==> config.mk <==
export PLATFORM = asap7
export DESIGN_NAME = stage5_writeback
export DESIGN_NICKNAME = d
export VERILOG_FILES = /design/src/rtl/pipe_pkg.sv /design/src/rtl/regfile_2r1w.sv /design/src/rtl/stage5_writeback.sv
export SDC_FILE = /design/constraint.sdc
export NUM_CORES = 2
export LEC_CHECK = 0
export BUFFER_PORTS_ARGS = -buffer_cell BUFx2_ASAP7_75t_R
export CAP_MARGIN = 25
export CORE_UTILIZATION = 40
export CORNER = WC
export DETAILED_ROUTE_END_ITERATION = 12
export PLACE_DENSITY_LB_ADDON = 0.05
export SETUP_SLACK_MARGIN = 10.0
export SYNTH_ARGS = -nofsm -noshare
export SYNTH_HDL_FRONTEND = slang
export SYNTH_HIERARCHICAL = 1
export SYNTH_MINIMUM_KEEP_SIZE = 0
export SYNTH_SLANG_ARGS = --single-unit
==> constraint.sdc <==
# times in ps, capacitances in fF
create_clock -name clk -period 740 [get_ports clk]
set_input_delay 185 -clock clk [delete_from_list [all_inputs] [get_ports clk]]
set_output_delay 185 -clock clk [all_outputs]
set_load 2 [all_outputs]
==> src/rtl/pipe_pkg.sv <==
// Shared pipeline types: datapath word, register address, load formats,
// IR field positions and the forward-bus payload.
package pipe_pkg;

    localparam int unsigned XLEN       = 32;
    localparam int unsigned NREGS      = 32;
    localparam int unsigned RA_W       = 5;
    localparam int unsigned F3_W       = 3;
    localparam int unsigned RD_LSB     = 7;
    localparam int unsigned FUNCT3_LSB = 12;

    typedef logic [XLEN-1:0] word_t;
    typedef logic [RA_W-1:0] regaddr_t;

    typedef enum logic [F3_W-1:0] {
        LD_B  = 3'b000,
        LD_H  = 3'b001,
        LD_W  = 3'b010,
        LD_BU = 3'b100,
        LD_HU = 3'b101
    } load_fmt_e;

    typedef struct packed {
        logic     en;
        regaddr_t rd;
        word_t    data;
    } fwd_t;

    // Extract and extend the addressed byte/half of a raw DMem word.
    // Misaligned halves use addr[1] only; word loads ignore the offset.
    function automatic word_t format_load(input logic [F3_W-1:0] f3,
                                          input logic [1:0]      off,
                                          input word_t           raw);
        logic [7:0]  b;
        logic [15:0] h;
        word_t       res;
        case (off)
            2'd0:    b = raw[7:0];
            2'd1:    b = raw[15:8];
            2'd2:    b = raw[23:16];
            default: b = raw[31:24];
        endcase
        h = off[1] ? raw[31:16] : raw[15:0];
        case (load_fmt_e'(f3))
            LD_B:    res = {{(XLEN-8){b[7]}}, b};
            LD_H:    res = {{(XLEN-16){h[15]}}, h};
            LD_BU:   res = {{(XLEN-8){1'b0}}, b};
            LD_HU:   res = {{(XLEN-16){1'b0}}, h};
            default: res = raw;
        endcase
        return res;
    endfunction

endpackage

==> src/rtl/regfile_2r1w.sv <==
// Architectural register file: two combinational read ports, one write port,
// x0 hardwired to zero, same-cycle write-through bypass, synchronous clear.
module regfile_2r1w
    import pipe_pkg::*;
(
    input  logic                 clk,
    input  logic                 reset,
    input  logic                 we,
    input  logic [RA_W-1:0]      waddr,
    input  logic [XLEN-1:0]      wdata,
    input  logic [RA_W-1:0]      raddr1,
    input  logic [RA_W-1:0]      raddr2,
    output logic [XLEN-1:0]      rdata1,
    output logic [XLEN-1:0]      rdata2
);

    word_t regs [NREGS];

    logic wr_ok;
    assign wr_ok = we && (waddr != '0);

    // Reset wins over a coincident write.
    always_ff @(posedge clk) begin
        if (reset) begin
            for (int unsigned i = 0; i < NREGS; i++) begin
                regs[i] <= '0;
            end
        end else if (wr_ok) begin
            regs[waddr] <= wdata;
        end
    end

    always_comb begin
        rdata1 = '0;
        if (raddr1 != '0) begin
            if (wr_ok && (raddr1 == waddr)) begin
                rdata1 = wdata;
            end else begin
                rdata1 = regs[raddr1];
            end
        end
    end

    always_comb begin
        rdata2 = '0;
        if (raddr2 != '0) begin
            if (wr_ok && (raddr2 == waddr)) begin
                rdata2 = wdata;
            end else begin
                rdata2 = regs[raddr2];
            end
        end
    end

endmodule

==> src/rtl/stage5_writeback.sv <==
// Writeback stage: load formatting, register file write, forward bus and
// retire pulse. Define WB_INSTRET_EN to add a 64-bit retired-instruction counter.
module stage5_writeback
    import pipe_pkg::*;
(
    input  logic            clk,
    input  logic            reset,
    input  logic            wb_valid,
    input  logic [31:0]     wb_ir,
    input  logic [XLEN-1:0] wb_alu,
    input  logic [XLEN-1:0] wb_rdata,
    input  logic            wb_load,
    input  logic            wb_regwr,
    input  logic [RA_W-1:0] rs1_addr,
    input  logic [RA_W-1:0] rs2_addr,
    output logic [XLEN-1:0] rs1_data,
    output logic [XLEN-1:0] rs2_data,
    output logic            wb_fwd_en,
    output logic [RA_W-1:0] wb_fwd_rd,
    output logic [XLEN-1:0] wb_fwd_data,
    output logic            retired
`ifdef WB_INSTRET_EN
    ,
    output logic [63:0]     instret
`endif
);

    regaddr_t         rd;
    logic [F3_W-1:0]  funct3;
    word_t            result;
    logic             we;
    fwd_t             fwd_q;

    assign rd     = wb_ir[RD_LSB +: RA_W];
    assign funct3 = wb_ir[FUNCT3_LSB +: F3_W];

    logic unused_ir;
    assign unused_ir = ^{wb_ir[31:FUNCT3_LSB+F3_W], wb_ir[RD_LSB-1:0]};

    always_comb begin
        result = wb_alu;
        if (wb_load) begin
            result = format_load(funct3, wb_alu[1:0], wb_rdata);
        end
    end

    assign we = wb_valid && wb_regwr && (rd != '0);

    regfile_2r1w u_regfile (
        .clk    (clk),
        .reset  (reset),
        .we     (we),
        .waddr  (rd),
        .wdata  (result),
        .raddr1 (rs1_addr),
        .raddr2 (rs2_addr),
        .rdata1 (rs1_data),
        .rdata2 (rs2_data)
    );

    // Forward bus carries zeros whenever nothing was written.
    always_ff @(posedge clk) begin
        if (reset) begin
            fwd_q   <= '0;
            retired <= 1'b0;
        end else begin
            fwd_q.en   <= we;
            fwd_q.rd   <= we ? rd : '0;
            fwd_q.data <= we ? result : '0;
            retired    <= wb_valid;
        end
    end

    assign wb_fwd_en   = fwd_q.en;
    assign wb_fwd_rd   = fwd_q.rd;
    assign wb_fwd_data = fwd_q.data;

`ifdef WB_INSTRET_EN
    always_ff @(posedge clk) begin
        if (reset) begin
            instret <= '0;
        end else if (wb_valid) begin
            instret <= instret + 64'd1;
        end
    end
`endif

endmodule
==> Word level (Yosys, flattened, before mapping) <==
Memory sizes are Yosys's and may differ from the RTL's.
Cells that the tools add are included.
{ "op_classes": {"reduce_logical": 12, "mux": 16, "eq_ne": 7, "bitwise": 1} }
{ "op_table": {"columns": ["cell", "n"], "rows": [
  ["32-bit two-way mux", 6],
  ["32-bit one-hot mux with 4 select lines", 1],
  ["32-bit OR reduction", 1],
  ["8-bit one-hot mux with 3 select lines", 1],
  ["16-bit two-way mux", 1],
  ["5-bit nonzero test", 3],
  ["5-bit equality test", 2],
  ["3-bit equality test (second input constant)", 2],
  ["1-bit two-way mux", 6],
  ["1-bit logical AND", 5],
  ["5-bit two-way mux", 1],
  ["3-bit by 1-bit equality test with 1-bit output (second input constant)", 1],
  ["3-bit zero test", 1],
  ["2-bit by 1-bit equality test with 1-bit output (second input constant)", 1],
  ["2-bit equality test (second input constant)", 1],
  ["2-bit zero test", 1],
  ["2-bit OR reduction", 1],
  ["1-bit NOT", 1]
]} }
{ "totals": {"ramBits": 1024, "register_bits": 39, "elab_cells": 41, "n_memories": 1, "in_bits": 111, "out_inout_bits": 103} }
{ "memory_table": {"columns": ["memory", "depth", "word_bits", "read_ports", "rd_clocked_by_memory_dff", "wr", "line_no", "text"], "rows": [
  ["u_regfile.regs", 32, 32, 2, 0, 32, "regfile_2r1w.sv:17", "word_t regs [NREGS];"]
]} }

==> Longest topological paths before layout <==
{ "depth": {"word_depth": 8, "depth_mapped": 11} }

==> Hierarchy <==
The synthesis kept the hierarchy.
{ "by_module_without_submodules": {"columns": ["module", "n_inst", "cells_each", "area_each_um2"], "rows": [
  ["regfile_2r1w", 1, 7201, 881.157],
  ["stage5_writeback", 1, 331, 39.002]
]} }

==> Worst setup path before layout <==
OpenSTA, ideal clock, no wires.
{ "synth_path": {"path_type": "input -> output", "from": "input port wb_ir[11]", "to": "output port rs2_data[12]", "setup_slack_ps": -21.6, "required_ps": 555.0, "path_stages": 10, "n_path_buf": 4, "arrival_time_ps": 576.6, "path_cell_list": "OR5x1 -> AND3x1 -> BUFx6f -> OA21x2 -> AND4x1 -> BUFx2 -> NOR2x1 -> BUFx2 -> AO32x1 -> BUFx2"} }
{ "synth_via": {"elab_chain_len": 6, "word_cells_on_any_way": 7, "cone_classes": "1 x eq/ne; 2 x mux; 4 x reduce/logical"} }
{ "synth_rtl": {"columns": ["item", "line_no", "text"], "rows": [
  ["from (decl)", "stage5_writeback.sv:9", "input logic [31:0] wb_ir,"],
  ["5-bit nonzero test", "stage5_writeback.sv:47", "assign we = wb_valid && wb_regwr && (rd != '0);"],
  ["1-bit logical AND", "stage5_writeback.sv:47", null],
  ["named net we", "stage5_writeback.sv:31", "logic we;"],
  ["1-bit logical AND", "regfile_2r1w.sv:20", "assign wr_ok = we && (waddr != '0);"],
  ["1-bit logical AND", "regfile_2r1w.sv:47", "if (wr_ok && (raddr2 == waddr)) begin"],
  ["32-bit two-way mux", "regfile_2r1w.sv:47", null],
  ["32-bit two-way mux", "regfile_2r1w.sv:46", "if (raddr2 != '0) begin"],
  ["to (decl)", "stage5_writeback.sv:17", "output logic [XLEN-1:0] rs2_data,"]
]} }
The timed path passes the listed nets, and every way through them passes these cells.

==> Worst setup path in the final report <==
{ "layout_path": {"from": "input port rs1_addr[1]", "to": "output port rs1_data[20]"} }
{ "layout_via": {"elab_chain_len": 4, "word_cells_on_any_way": 6, "cone_classes": "1 x eq/ne; 2 x mux; 2 x reduce/logical; 1 x memory"} }
{ "layout_rtl": {"columns": ["item", "line_no", "text"], "rows": [
  ["from (decl)", "stage5_writeback.sv:14", "input logic [RA_W-1:0] rs1_addr,"],
  ["branches (longest 3 deep; another with memory read 32 x 32 bit)", null, null],
  ["32-bit two-way mux *", "regfile_2r1w.sv:35", "if (raddr1 != '0) begin"],
  ["to (decl)", "stage5_writeback.sv:16", "output logic [XLEN-1:0] rs1_data,"]
]} }
Mark *: on every way between the ends.

==> metrics.md <==
| Metric | Value |
|---|---|
| Vias in the first global route | 64,800 |
| Rows | between 150 and 200 |
| Switch share | a little over a quarter |
| Share of layout cells above drive strength 1 | between 40% and 50% |
| Initial Utilization | 40.2% |
| Worst Path Class, Setup | primary input to output pin |
| Pwr Density | ~3200 mW/mm² |
| HP Class | primary input to flip-flop |
| GRT Max-Usage Layer | M2 |
| Post-synth top area share | about 33% |
| Finish-stage setup viols | 64 |
| Area of the multi-input gates | between 500 and 600 µm² |
| Fill count | approximately 12,000 |
| CTS tree | built |
| Combinational power share | a little under a fifth |
| Yosys warns | 33 |
| Number of detailed-route iterations in the first pass | 7 |
| Crit path max-delay family | compound AO/OA/AOI/OAI gates |
| Synth cell types | 42 |
| Worst-path fanout max | 6 |
| Top-count cell post-synth | OA21x2 |
| Post-synthesis xor/xnor area fraction | less than 1% |
| Worst Reg-to-Reg Cells | 3 |
| FF+latch area | 301 µm² |
| Peak supply drop | roughly 2.7 mV |
| Worst reg2reg startpoint | u_regfile/regs[23][22] |
| Post-synthesis sequential area ratio | between 30% and 40% |
| Clock power frac | 41.8% |
| Slew margin rel. | -0.839% |
| Hold Buf Count CTS | 0 |
| NetSw | around 900 µW |
| Top Ports | about 210 |
| Reg power frac | approximately 40% |
| Area delta synth->final | 12.4% |
| Critical path's slowest cell | AO32x2 |
| TritonCTS buffer count | between 60 and 70 |
| Clk sinks | about 1,000 |
| Crit path required time | 555 ps |
| Post-synthesis adder-cell area fraction | 0% |
| Post-synthesis cell count | 7,532 |
| Deepest clock path buffer count | 3 |
| M3 Use GR | 35.6% |
| Post-synthesis net count | about 7,600 |
| Port bufs | ~190 |
| Post-layout min period | 836 ps |
| Worst Hold Depth | 2 |
| Fmax achieved | ~1.2 GHz |
| Max Slew Vio Count | 9 |
| Area leader, netlist | DFFHQNx1 |
| M2 usage | around two fifths |
| DIE HEIGHT | 50.0 µm |
| First-pass GRT wire length | slightly above 50,000 µm |
| Synth top cells by count | OA21x2, DFFHQNx1, NAND2x1 |
| Simple-Gate Fraction of Synth Area | a little over an eighth |
| FF-to-FF setup slack | 530 ps |
| Final Cycle Share | 113% |
| Worst Hold Endpoint | wb_fwd_rd[2] |
| Reg-to-Reg End | u_regfile/regs[23][22] |
| Antenna Cells | 0 |
| Asr flop ratio synth | 0% |
| Synthesized area | 920 µm² |
| Largest family of logic cells by synthesized area | compound AO/OA/AOI/OAI gates |
| Net count, final | about 8,000 |
| Compound-gate portion of the synthesized area | 42.8% |
| Placed Area | ~960 µm² |
| Clock latency on the worst-skew pair | about 130 ps |
| Core area | 0.00229 mm² |
| Hold Crit Start | wb_ir[9] |
| Leakage | roughly 16 µW |
| DRT Wirelength | between 30,000 and 40,000 µm |
| Seq cells post-synth | 1,031 |
| Status | complete, but fails checks |
| Max_cap viols | 0 |
| Synthesized area per cell | around 0.12 µm² |
| Die ar. | about 0.0025 mm² |
| Dpl ws | -200 ps |
| Largest net degree at the start of global routing | 90 |
| Routability cong. | between 0.6 and 0.7 |
| Fin worst setup slack | -95.8 ps |
| Vias/cell | around 10 |
| Design Area, Final | between 0.001 and 0.0015 mm² |
| CP bufs+invs | 4 |
| DP HPWL | about 26,000 µm |
| Worst-margin pin slew | approximately 320 ps |
| Routed Antenna Nets | 0 |
| Slowest stage delay, CP | approximately 77 ps |
| Critical Path Source Type | primary input |
| Gr usage total | between 10% and 20% |
| Final hold violation count | 0 |
| Unrepaired setup endpoints after global routing | true |
| Crit path top cell by count | BUFx12f |
| Root buffer cell | BUFx16f |
| Failing checks | slew limit, setup timing |
| Via Count | approximately 82,000 |
| CTS H-tree depth | 3 |
| Synth area leaders | DFFHQNx1, OA21x2, OA211x2 |
| Critical Path AT | approximately 650 ps |
| Wire per inst | 4.62 µm |
| GR Overflow Total | 0 |
| Post-synth top flop | DFFHQNx1 |
| Element type at the critical path end | output pin |
| 1st-iter DRT viols | 2,275 |
| Pint | between 2000 and 2500 µW |
| Clock skew | 0 ps |
| M4 Use GR | 6.00% |
| Die extent in x | between 40 and 50 µm |
| Drt drc | 0 |
| Util after Layout | 45.2% |
| Crit-path cells | BUFx12f, BUFx12f, NOR2x2, BUFx6f, OA211x2, OR5x1, AO32x2, AO21x1, BUFx3 |
| Clock-pin slew on the worst setup and hold paths | 20 ps |
| Setup_tns | -5041 ps |
[layout by cell type (no fill, tap or decap), drive strengths merged, types with 10 or more instances in the layout]
master  count
OA33       47
AOI22      13
AO221     108
OR4        45
OA22       14
INV       661
AND3       88
OA211     724
XNOR2      10
OR5        26
DFFHQN   1031
AO22       15
AND4       10
AO21      290
OA222      23
NOR2      103
AND2      155
OR2        33
OAI21     695
OR3       103
OA21     1223
BUF      1254
AO32      346
NAND2     812
[logic make-up after synthesis]
| logic type | Yosys count |
|---|---|
| AO/OA/AOI/OAI | 3528 |
| flip-flops | 1031 |
| buffers and inverters | 1586 |
| AND/OR/NAND/NOR | 1377 |
| XOR/XNOR | 10 |
[worst max-delay path by stage]
stage / cells past startpoint / startpoint / slack, ps / to
floorplan: 9 / rs1_addr[0] / 6 / rs1_data[14]
global placement: 11 / wb_ir[10] / -210 / rs1_data[28]
detailed placement: 11 / wb_ir[10] / -200 / rs1_data[28]
CTS: 11 / rs1_addr[0] / -91 / rs1_data[20]
global route: 9 / rs1_addr[1] / -100 / rs1_data[20]
finish: 9 / rs1_addr[1] / -96 / rs1_data[20]
[through the flow]
step | total power, µW | hold slack, ps | cells
after floorplan | 1760 | 97.4 | 7532
after global placement | 1930 | 98.7 | 8075
after detailed placement | 1930 | 98.6 | 8075
after CTS | 3320 | 53.6 | 8274
after global routing | 3400 | 63.7 | 8305
final | 3340 | 78.1 | 8305
[power groups by stage]
stage / Clock [µW] / Combinational (µW) / Sequential (µW)
2_1_floorplan: 0 / 387 / 1370
3_3_place_gp: 0 / 554 / 1370
3_5_place_dp: 0 / 553 / 1370
4_1_cts: 1400 / 597 / 1330
5_1_grt: 1440 / 628 / 1330
6_report: 1400 / 616 / 1330
[layout make-up]
class,instances,area share (%)
multi-input cells,4916,50.4
flip-flops and latches,1031,29.1
repair buffers,1142,12.8
clock buffers,112,3.59
inverters,652,2.82
well taps,443,1.25
clock inverters,9,0.0719
[registers in the layout (all words and copies together), names as in the netlist]
| register | cells |
|---|---|
| wb_fwd_en | 1 |
| wb_fwd_rd | 5 |
| wb_fwd_data | 32 |
| u_regfile/regs | 992 |
| retired | 1 |
[worst reg2reg max path, stage delays in order (launching register included)]
cell      delay (ps)
DFFHQNx1          93
INVx1             27
AO32x1            39
OA21x2            34
[routing by layer]
metal	share of wire (%)	vias to the layer above	wire length, µm
M5	2.7	19	1040
M3	48	6303	18400
M2	37	47200	14200
M1	-	27400	-
M7	0.096	-	37
M6	0.029	4	11
M4	12	557	4770
[what timing repair did]
item                                    in CTS  in global routing
gates resized for setup                    504                116
pin swaps                                  136                109
gates cloned                                23                 13
endpoints found under the setup margin      64                 64
setup buffers                               57                 20
Power figures use the tool's default switching activity.
